File: src/rtl/sha1_w_sched.sv
// SHA-1 message schedule: 16-word sliding window producing W0..W(WORDS-1) one word per adv.
// Optional macro SHA1_W_BSWAP_EN byte-reverses each captured word (little-endian block bytes).
module sha1_w_sched #(
  parameter int WORDS = 80
) (
  input  logic         clk,
  input  logic         rst_n,
  input  logic         load,
  input  logic [511:0] block,
  input  logic         adv,
  input  logic         clr,
  output logic [31:0]  w_t,
  output logic [6:0]   t_idx,
  output logic         w_valid,
  output logic         busy,
  output logic         done
);

  typedef enum logic [1:0] {IDLE = 2'd0, RUN = 2'd1} state_t;

  localparam logic [6:0] LAST = 7'(WORDS - 1);

  state_t            state, state_nxt;
  logic [15:0][31:0] win, win_nxt;
  logic [15:0][31:0] cap;
  logic [6:0]        t_nxt;
  logic              done_nxt;
  logic [31:0]       mix;

  // Word 0 sits in the top 32 bits of the block.
  for (genvar i = 0; i < 16; i++) begin : g_cap
    logic [31:0] raw;
    assign raw = block[511-32*i -: 32];
`ifdef SHA1_W_BSWAP_EN
    assign cap[i] = {raw[7:0], raw[15:8], raw[23:16], raw[31:24]};
`else
    assign cap[i] = raw;
`endif
  end

  assign mix = win[13] ^ win[8] ^ win[2] ^ win[0];

  always_comb begin
    state_nxt = state;
    win_nxt   = win;
    t_nxt     = t_idx;
    done_nxt  = 1'b0;
    case (state)
      IDLE: begin
        if (load) begin
          win_nxt   = cap;
          t_nxt     = 7'd0;
          state_nxt = RUN;
        end
      end
      RUN: begin
        if (adv) begin
          if (t_idx >= LAST) begin
            state_nxt = IDLE;
            t_nxt     = 7'd0;
            done_nxt  = 1'b1;
          end else begin
            for (int i = 0; i < 15; i++) win_nxt[i] = win[i+1];
            win_nxt[15] = {mix[30:0], mix[31]};
            t_nxt       = t_idx + 7'd1;
          end
        end
      end
      default: begin
        state_nxt = IDLE;
        t_nxt     = 7'd0;
      end
    endcase
    // Abort wins over everything; window contents are left as-is.
    if (clr) begin
      state_nxt = IDLE;
      t_nxt     = 7'd0;
      done_nxt  = 1'b0;
      win_nxt   = win;
    end
  end

  always_ff @(posedge clk or negedge rst_n) begin
    if (!rst_n) begin
      state <= IDLE;
      win   <= '0;
      t_idx <= 7'd0;
      done  <= 1'b0;
    end else begin
      state <= state_nxt;
      win   <= win_nxt;
      t_idx <= t_nxt;
      done  <= done_nxt;
    end
  end

  assign w_t     = win[0];
  assign w_valid = (state == RUN);
  assign busy    = (state == RUN);

endmodule
File: config.mk
export PLATFORM = asap7
export DESIGN_NAME = sha1_w_sched
export DESIGN_NICKNAME = d
export VERILOG_FILES = /design/src/rtl/sha1_w_sched.sv
export SDC_FILE = /design/constraint.sdc
export NUM_CORES = 1
export LEC_CHECK = 0
export ABC_AREA = 1
export CORE_MARGIN = 0.5
export CORE_UTILIZATION = 30
export CORNER = BC
export DETAILED_ROUTE_END_ITERATION = 6
export DONT_BUFFER_PORTS = 1
export SYNTH_ARGS = -nofsm -noshare
export SYNTH_HDL_FRONTEND = slang
export SYNTH_SLANG_ARGS = --single-unit
File: constraint.sdc
# times in ps, capacitances in fF
create_clock -name clk -period 270 [get_ports clk]
set_clock_uncertainty 20 [all_clocks]
set_input_delay 81 -clock clk [delete_from_list [all_inputs] [get_ports clk]]
set_output_delay 81 -clock clk [all_outputs]
set_load 1 [all_outputs]
==> out/summary.txt, run 1 <==
outcome = complete, but fails checks
vias in the first global route = 34.24k
largest net degree at the start of global routing = 190
first-pass GRT wire length = 22000 um
Area growth syn-to-layout = 25.35%
VDD IR max = 7.712 mV
Hold WS = 2.178 ps
Top Ports = 559
slowest stage cell, crit path = DFFASRHQNx1
Syn. warnings = 1
core area = 0.001662 sq mm
gpl congestion = 0.6006
Fill cells = 7775
total grt overflow = 0
internal power = 7.667 mW
Die Y = 41.84 um
commonest non-fill, non-tap cell in the layout = BUFx2
clk slew on worst S/H paths = 18 ps
Worst Path Max Fanout = 38
Pleak = 315.0 nW
post-route ant nets = 0
initial cell density of the core = 30.10%
most frequent cells in the layout = 1002 x BUFx2, 522 x INVx1, 521 x DFFASRHQNx1, 521 x TIEHIx1, 514 x OAI21x1
share of cells above drive strength 1 = 28.34%
1st-iter DRT viols = 828
# diodes = 0
CTS tree = built
pre-CTS setup slack = -9.662 ps
sequential share of power = 36.6%
Final Hold Viols = 0
HP Class = in2async
Comb pwr share = 44.4%
DRC viols = 0
H-tree depth = 1
first-pass iteration count of the detailed router = 6
Crit path max-delay family = buffers and inverters
max_cap viols = 0
startpoint types = flop
endpoints failing setup = 28
WP buf/inv = 7
PortBufs = 0
Post-Syn Area = 500.3 sq um
switching pwr = 5.121 mW
Vias = 38.55k
Critical Path RT = 317 ps
Wirelength per Cell = 2.894 um
CP Data Arrival Time = 324 ps
crit end category = flop
clock latency on the worst-skew pair = 85 ps
max incr delay on CP = 43 ps
Row Count = 151
CTS sink cnt = 521
worst-path cell chain = BUFx6f -> BUFx3 -> BUFx3 -> INVx5 -> BUFx12f -> BUFx12f -> NOR2x1 -> AO21x1 -> OAI21x1 -> BUFx2
Cell Pwr Density = 20390 mW/mm^2
failing checks = negative setup slack
CTS Buf Count = 30
Post-Route WL = 15750 um
final net count = 5557
library cells used by synthesis = 21
Max-slew headroom = 17.57%
worst slew pin tran = 263.8 ps
CTS max path bufs = 3
DIE AREA = 0.001750 sq mm
Max Transition Viols Final = 0
syn avg cell area = 0.1399 sq um
Sw Share = 40.04%
RSZ-0062 raised after global routing = true
die width = 41.84 um
post-synthesis sequential area ratio = 39.48%
Worst Slack Setup Final = -6.178 ps
Syn Inst Count = 3575
Seq cells post-synth = 521
Total Routing Usage GR = 10.38%
overall power = 12.79 mW
crit path kind = reg2reg
min Tclk post-route = 276.2 ps
clock group share of total power = 19.0%
Achievable Freq = 3621 MHz
vias per cell = 7.084
Final period util = 102.3%
clk root buf = BUFx8
dpl hpwl = 11710 um
==> what timing repair did <==
| item | CTS | global route |
|---|---|---|
| cloned | 7 | 10 |
| hold buffers | 886 | 115 |
| endpoints found under the setup margin | 451 | 576 |
| hold endpoints to repair | 625 | 109 |
| pin swaps | 0 | 5 |
| setup buffers | 6 | 9 |
| resized for setup | 4 | 79 |
==> stage by stage <==
stage | util [%] | setup TNS [ps] | instances | instance area [sq um]
after floorplan | - | 0 | 4095 | 523.0
after global placement | 31.93 | -1540 | 4352 | 530.7
after detailed placement | 31.93 | -1605 | 4352 | 530.7
after CTS | 36.72 | -7.795 | 5307 | 610.3
after global routing | 37.73 | -151.7 | 5442 | 627.1
final | 37.73 | -63.72 | 5442 | 627.1
==> kinds of logic (layout without fill, tap and decap cells) <==
group	Yosys count	after routing	synth area share, %
other	1	521	0.008743
AO/OA/AOI/OAI	1065	1065	21.95
XOR/XNOR	69	69	2.212
buffers and inverters	841	1810	10.03
flip-flops	521	521	39.48
AND/OR/NAND/NOR	1078	1078	26.33
==> power by group through the flow <==
| stage | clock [mW] | sequential [mW] | combinational, mW |
|---|---|---|---|
| 5_1_grt | 2.54 | 4.74 | 5.92 |
| 4_1_cts | 2.46 | 4.70 | 5.52 |
| 3_3_place_gp | 0 | 4.75 | 4.93 |
| 3_5_place_dp | 0 | 4.75 | 4.97 |
| 2_1_floorplan | 0 | 4.45 | 4.41 |
| 6_report | 2.43 | 4.68 | 5.67 |
==> cell usage after synthesis <==
cell type / n / share of area, %
AND2x2: 36 / 0.63
AND3x1: 1 / 0.017
AO21x1: 482 / 8.4
AOI211x1: 1 / 0.035
AOI21x1: 37 / 0.86
BUFx2: 248 / 3.6
BUFx3: 15 / 0.26
BUFx4f: 1 / 0.023
BUFx6f: 53 / 1.5
DFFASRHQNx1: 521 / 39
INVx1: 523 / 4.6
INVx3: 1 / 0.015
NAND2x1: 37 / 0.65
NAND3x1: 513 / 16
NOR2x1: 491 / 8.6
OA211x2: 1 / 0.023
OA21x2: 30 / 0.61
OAI21x1: 514 / 12
TIEHIx1: 1 / 0.0087
XNOR2x2: 60 / 1.9
XOR2x2: 9 / 0.29
==> area by class of cell <==
type | count | area [sq um] | share of cell area, %
Multi-Input combinational cell | 2212 | 253.9 | 40.48
Tap cell | 378 | 11.02 | 1.758
Timing Repair Buffer | 1227 | 105.3 | 16.79
Inverter | 524 | 23.09 | 3.683
Timing Repair inverter | 3 | 0.2770 | 0.04417
Tie cell | 521 | 22.79 | 3.634
Clock inverter | 10 | 1.123 | 0.1790
Sequential cell | 521 | 197.5 | 31.49
Clock buffer | 46 | 12.17 | 1.941
==> flip-flops by register name, summed over array words and instances, names as in the netlist <==
| name | flops |
|---|---|
| t_idx | 7 |
| w_t | 32 |
| win | 480 |
| done | 1 |
| state | 1 |
==> final timing paths <==
| path | startpoint | to | slack [ps] | depth (start not counted) |
|---|---|---|---|---|
| min reg2reg | win[476] | win[444] | 17 | 2 |
| max reg2reg | state[0] | win[341] | -6 | 10 |
| min | rst_n | win[444] | 2 | 2 |
| min in group clk | block[44] | win[460] | 4 | 4 |
| max | state[0] | win[341] | -6 | 10 |
| max in group asynchronous | rst_n | win[240] | -5 | 4 |
==> routing by layer <==
layer / routed length (um) / share of wire [%] / vias to the layer above / track usage, %
M1: - / - / 13890 / -
M6: 1 / 0.0063 / 22 / 0
M5: 612 / 3.9 / 26 / 2.770
M7: 1 / 0.0063 / - / 0
M4: 1535 / 9.7 / 384 / 2.529
M3: 7708 / 49 / 2497 / 20.88
M2: 5890 / 37 / 21730 / 24.58
(Power assumes the default switching activity.)
==> inputs of run 2 (changes only) <==
--- a/config.mk
+++ b/config.mk
@@ -11,6 +11,7 @@
 export CORNER = BC
 export DETAILED_ROUTE_END_ITERATION = 6
 export DONT_BUFFER_PORTS = 1
+export SKIP_LAST_GASP = 1
 export SYNTH_ARGS = -nofsm -noshare
 export SYNTH_HDL_FRONTEND = slang
 export SYNTH_SLANG_ARGS = --single-unit
==> out/summary.txt, run 2 (synthesis gave the netlist of run 1 again) <==
Top Ports = 559 (unchanged)
most frequent cells in the layout = 1002 x BUFx2, 522 x INVx1, 521 x DFFASRHQNx1, 521 x TIEHIx1, 514 x OAI21x1 (unchanged)
initial cell density of the core = 30.10% (unchanged)
min Tclk post-route = 280.6 ps (was 276.2 ps)
RSZ-0062 raised after global routing = true (unchanged)
Post-Route WL = 15740 um (was 15750 um)
Final period util = 103.9% (was 102.3%)
Cell Pwr Density = 20400 mW/mm^2 (was 20390 mW/mm^2)
Max-slew headroom = 19.16% (was 17.57%)
startpoint types = flop (unchanged)
dpl hpwl = 11710 um (unchanged)
gpl congestion = 0.6006 (unchanged)
Worst Path Max Fanout = 38 (unchanged)
crit path kind = reg2reg (unchanged)
register area = 197.5 sq um (unchanged)
HP Class = in2reg (was in2async)
VDD IR max = 7.698 mV (was 7.712 mV)
DRC viols = 0 (unchanged)
largest net degree at the start of global routing = 190 (unchanged)
max_cap viols = 0 (unchanged)
Final Hold Viols = 0 (unchanged)
Post-DP Area = 530.7 sq um (unchanged)
# diodes = 0 (unchanged)
Hold WS = 3.779 ps (was 2.178 ps)
Vias = 38.48k (was 38.55k)
area of the multi-input gates = 253.8 sq um (was 253.9 sq um)
Top reg by flops = win (unchanged)
Wirelength per Cell = 2.893 um (was 2.894 um)
clk root buf = BUFx8 (unchanged)
Area growth syn-to-layout = 25.23% (was 25.35%)
outcome = complete, but fails checks (unchanged)
first-pass GRT wire length = 22000 um (unchanged)
Fill cells = 7788 (was 7775)
share of cells above drive strength 1 = 28.32% (was 28.34%)
H-tree depth = 1 (unchanged)
final instance area = 626.5 sq um (was 627.1 sq um)
Die Y = 41.84 um (unchanged)
total grt overflow = 0 (unchanged)
PortBufs = 0 (unchanged)
Final Core Density = 37.69% (was 37.73%)
Max Transition Viols Final = 0 (unchanged)
core area = 0.001662 sq mm (unchanged)
first-pass iteration count of the detailed router = 6 (unchanged)
max FFs per register = 480 (unchanged)
Worst Slack Setup Final = -10.58 ps (was -6.178 ps)
endpoints failing setup = 50 (was 28)
post-route ant nets = 0 (unchanged)
1st-iter DRT viols = 850 (was 828)
commonest non-fill, non-tap cell in the layout = BUFx2 (unchanged)
Critical Path RT = 317 ps (about the same)
CTS Buf Count = 30 (unchanged)
Row Count = 151 (unchanged)
die width = 41.84 um (unchanged)
crit end category = flop (unchanged)
vias in the first global route = 34.24k (unchanged)
Pleak = 314.2 nW (was 315.0 nW)
CP Data Arrival Time = 328 ps (was 324 ps)
CTS sink cnt = 521 (unchanged)
DIE AREA = 0.001750 sq mm (unchanged)
CTS tree = built (unchanged)
final net count = 5557 (unchanged)
CTS max path bufs = 3 (unchanged)
Total Routing Usage GR = 10.38% (unchanged)
clock latency on the worst-skew pair = 90 ps (was 85 ps)
worst slew pin tran = 258.7 ps (was 263.8 ps)
failing checks = negative setup slack (unchanged)
clk slew on worst S/H paths = 17 ps (was 18 ps)
vias per cell = 7.071 (was 7.084)
Achievable Freq = 3564 MHz (was 3621 MHz)
run 2: cell types whose count changed in the layout (fill, tap and decap cells not counted), moves of 2 or more:
cell,previous run,this run
BUFx12f,18,14
BUFx3,100,102
BUFx4f,14,11
BUFx6f,73,77
run 2: area by class of cell:
type                            instances  share of cell area (%)
Tie cell                              521                   3.637
Inverter                              524                   3.686
Tap cell                              378                   1.759
Clock inverter                         10                  0.1792
Clock buffer                           46                   1.943
Sequential cell                       521                   31.52
Timing Repair inverter                  3                 0.04189
Timing Repair Buffer                 1227                   16.72
Multi-Input combinational cell       2212                   40.51
run 2: power breakdown:
group | leakage [nW] | internal (mW) | total (mW) | switching, mW
clock | 12.7 | 1.30 | 2.43 | 1.13
combinational | 242 | 2.50 | 5.66 | 3.16
sequential | 59.7 | 3.85 | 4.68 | 0.828
total | 314 | 7.66 | 12.8 | 5.12
run 2: routing by layer:
layer	GRT usage [%]	wire length [um]
M2	24.58	5879
M3	20.88	7708
M4	2.529	1540
M5	2.770	614
M6	0	0
M7	0	1
run 2: final timing paths:
kind / slack [ps] / cells after the start / from / end
setup / recovery: -11 / 10 / state[0] / win[341]
hold / removal: 4 / 4 / block[44] / win[460]
setup reg to reg: -11 / 10 / state[0] / win[341]
hold reg to reg: 19 / 2 / win[476] / win[444]
max in group asynchronous: -5 / 4 / rst_n / win[241]
min in group asynchronous: 4 / 2 / rst_n / win[444]
run 2: through the flow:
step / total power, mW / setup WS [ps] / std cells / setup TNS (ps)
floorplan: 8.860 / 14.03 / 4095 / 0
global placement: 9.680 / -9.093 / 4352 / -1540
detailed placement: 9.722 / -9.662 / 4352 / -1605
CTS: 12.67 / -7.795 / 5307 / -7.795
global route: 13.19 / -11.96 / 5442 / -303.8
finish: 12.78 / -10.58 / 5442 / -176.8
run 2: critical path, stage by stage, from the launching register on:
cell and delay, ps:
DFFASRHQNx1 43, BUFx6f 19, BUFx3 14, BUFx3 14, INVx4 11, BUFx6f 19, BUFx12f 27, NOR2x1 18
AO21x1 22, OAI21x1 10, BUFx2 15
run 2: repair_timing:
action,4_1_cts,5_1_grt
gates cloned,7,10
hold endpoints to repair,625,109
gates resized for setup,4,69
pin swaps,0,5
setup buffers,6,9
hold buffers,886,115
endpoints found under the setup margin,451,576
==> inputs of run 3 (changes only) <==
--- a/config.mk
+++ b/config.mk
@@ -7,10 +7,11 @@
 export LEC_CHECK = 0
 export ABC_AREA = 1
 export CORE_MARGIN = 0.5
-export CORE_UTILIZATION = 30
+export CORE_UTILIZATION = 50
 export CORNER = BC
 export DETAILED_ROUTE_END_ITERATION = 6
 export DONT_BUFFER_PORTS = 1
+export PLACE_DENSITY = 0.68
 export SKIP_LAST_GASP = 1
 export SYNTH_ARGS = -nofsm -noshare
 export SYNTH_HDL_FRONTEND = slang
==> constraint.sdc (replaced) <==
# times in ps, capacitances in fF
create_clock -name clk -period 270 [get_ports clk]
set_clock_uncertainty 20 [all_clocks]
set_input_delay 27 -clock clk [delete_from_list [all_inputs] [get_ports clk]]
set_output_delay 27 -clock clk [all_outputs]
set_load 1 [all_outputs]
==> out/summary.txt, run 3 (synthesis gave the netlist of run 1 again) <==
Pleak = 367.4 nW (was 314.2 nW)
Vias = 44.82k (was 38.48k)
CP Data Arrival Time = 356 ps (was 328 ps)
most frequent cells in the layout = 1894 x BUFx2, 522 x INVx1, 521 x DFFASRHQNx1, 521 x TIEHIx1, 514 x OAI21x1 (was 1002 x BUFx2, 522 x INVx1, 521 x DFFASRHQNx1, 521 x TIEHIx1, 514 x OAI21x1)
CTS max path bufs = 3 (unchanged)
largest net degree at the start of global routing = 165 (was 190)
crit-path most repeated cell = BUFx2
outcome = complete, but fails checks (unchanged)
VDD IR max = 7.853 mV (was 7.698 mV)
Cell Pwr Density = 19200 mW/mm^2 (was 20400 mW/mm^2)
Worst Path Max Fanout = 107 (was 38)
Die Y = 32.63 um (was 41.84 um)
pre-CTS setup slack = 0.3593 ps (was -9.662 ps)
max_cap viols = 0 (unchanged)
total grt overflow = 0 (unchanged)
HP Class = in2reg (unchanged)
Wirelength per Cell = 2.679 um (was 2.893 um)
DRC viols = 0 (unchanged)
Max-slew headroom = -4.921% (was 19.16%)
1st-iter DRT viols = 1119 (was 850)
core area = 997.9 sq um (was 0.001662 sq mm)
Worst Slack Setup Final = -14.14 ps (was -10.58 ps)
worst-path cell chain = BUFx2 -> BUFx2 -> BUFx2 -> BUFx2 -> BUFx2 -> BUFx2 -> BUFx2 -> BUFx24 -> BUFx24 -> BUFx3 -> BUFx16f (was BUFx6f -> BUFx3 -> BUFx3 -> INVx4 -> BUFx6f -> BUFx12f -> NOR2x1 -> AO21x1 -> OAI21x1 -> BUFx2)
worst hold stages = 4 (unchanged)
endpoints failing setup = 213 (was 50)
H-tree depth = 1 (unchanged)
clock latency on the worst-skew pair = 81 ps (was 90 ps)
commonest non-fill, non-tap cell in the layout = BUFx2 (unchanged)
Total Routing Usage GR = 14.80% (was 10.38%)
Area growth syn-to-layout = 39.74% (was 25.23%)
Row Count = 117 (was 151)
Critical Path RT = 342 ps (was 317 ps)
CTS Buf Count = 29 (was 30)
gpl congestion = 0.5991 (was 0.6006)
Achievable Freq = 3519 MHz (was 3564 MHz)
Fill cells = 3979 (was 7788)
CTS sink cnt = 521 (unchanged)
crit path kind = in2async (was reg2reg)
first-pass iteration count of the detailed router = 6 (unchanged)
worst slew pin tran = 335.7 ps (was 258.7 ps)
DIE AREA = 0.001065 sq mm (was 0.001750 sq mm)
final instance area = 699.1 sq um (was 626.5 sq um)
Top Ports = 559 (unchanged)
final net count = 6440 (was 5557)
min Tclk post-route = 284.1 ps (was 280.6 ps)
path depth of the worst reg2reg path = 9 (was 10)
max incr delay on CP = 52 ps (was 43 ps)
# diodes = 0 (unchanged)
Top reg by flops = win (unchanged)
crit end category = async pin (was flop)
Post-DP Area = 525.4 sq um (was 530.7 sq um)
Max Transition Viols Final = 47 (was 0)
dpl hpwl = 9815 um (was 11710 um)
CTS tree = built (unchanged)
clk slew on worst S/H paths = 15 ps (was 17 ps)
Hold WS = -46.51 ps (was 3.779 ps)
Final period util = 105.2% (was 103.9%)
vias per cell = 7.184 (was 7.071)
failing checks = negative hold slack, max-slew violations, negative setup slack (was negative setup slack)
clk root buf = BUFx8 (unchanged)
Post-Route WL = 16710 um (was 15740 um)
initial cell density of the core = 50.13% (was 30.10%)
first-pass GRT wire length = 19690 um (was 22000 um)
share of cells above drive strength 1 = 39.87% (was 28.32%)
startpoint types = input port (was flop)
die width = 32.63 um (was 41.84 um)
slowest stage cell, crit path = BUFx24 (was DFFASRHQNx1)
PortBufs = 0 (unchanged)
post-route ant nets = 0 (unchanged)
RSZ-0062 raised after global routing = true (unchanged)
Final Hold Viols = 374 (was 0)
max FFs per register = 480 (unchanged)
vias in the first global route = 33.64k (was 34.24k)
run 3: layout make-up:
cell class / instances / area, sq um / area share (%)
Multi-Input combinational cell: 2212 / 261.0 / 37.34
Sequential cell: 521 / 197.5 / 28.25
Timing Repair Buffer: 2114 / 173.8 / 24.87
Inverter: 524 / 23.09 / 3.304
Tie cell: 521 / 22.79 / 3.260
Clock buffer: 37 / 10.40 / 1.487
Tap cell: 293 / 8.544 / 1.222
Clock inverter: 16 / 1.910 / 0.2732
run 3: timing repair:
item                                    CTS  global route
endpoints found under the setup margin  103           577
hold endpoints to repair                715           522
pin swaps                                 0            26
cloned                                    2            25
hold buffers                            856          1040
setup buffers                             2            43
run 3: power by group:
group / leakage (nW) / internal, mW / total, mW / switching (mW)
Combinational: 296 / 3.00 / 6.44 / 3.44
Clock: 11.6 / 1.14 / 2.28 / 1.15
Sequential: 59.7 / 3.85 / 4.70 / 0.849
run 3: final timing paths:
path | from | end | slack [ps]
hold / removal | block[451] | win[35] | -47
setup / recovery | rst_n | win[428] | -14
max in group clk | state[0] | win[330] | -11
hold reg to reg | win[169] | win[137] | 24
min in group asynchronous | rst_n | win[136] | -3
setup reg to reg | state[0] | win[330] | -11
run 3: metrics by stage:
stage | setup TNS, ps | std cells | power (mW) | util, %
finish | -1259 | 6238 | 13.42 | 70.05
global route | -3620 | 6238 | 13.72 | 70.05
CTS | 0 | 5131 | 12.40 | 60.23
detailed placement | 0 | 4218 | 9.581 | 52.65
global placement | 0 | 4218 | 9.539 | 52.65
floorplan | 0 | 4095 | 8.860 | -
run 3: routing by layer:
layer  wire length [um]  share of wire, %  global-route usage (%)  vias to the layer above
M1                    -                 -                       -                    15610
M5                  758               4.5                   3.685                        6
M6                    6             0.036                       0                        0
M7                    0                 0                       0                        -
M3                 8677                52                   29.81                     4392
M4                 2322                14                   4.393                      573
M2                 4947                30                   34.92                    24240
run 3: worst max-delay path: cells and delay by family:
family,cells,cell delay (ps)
buf+inv,11,197
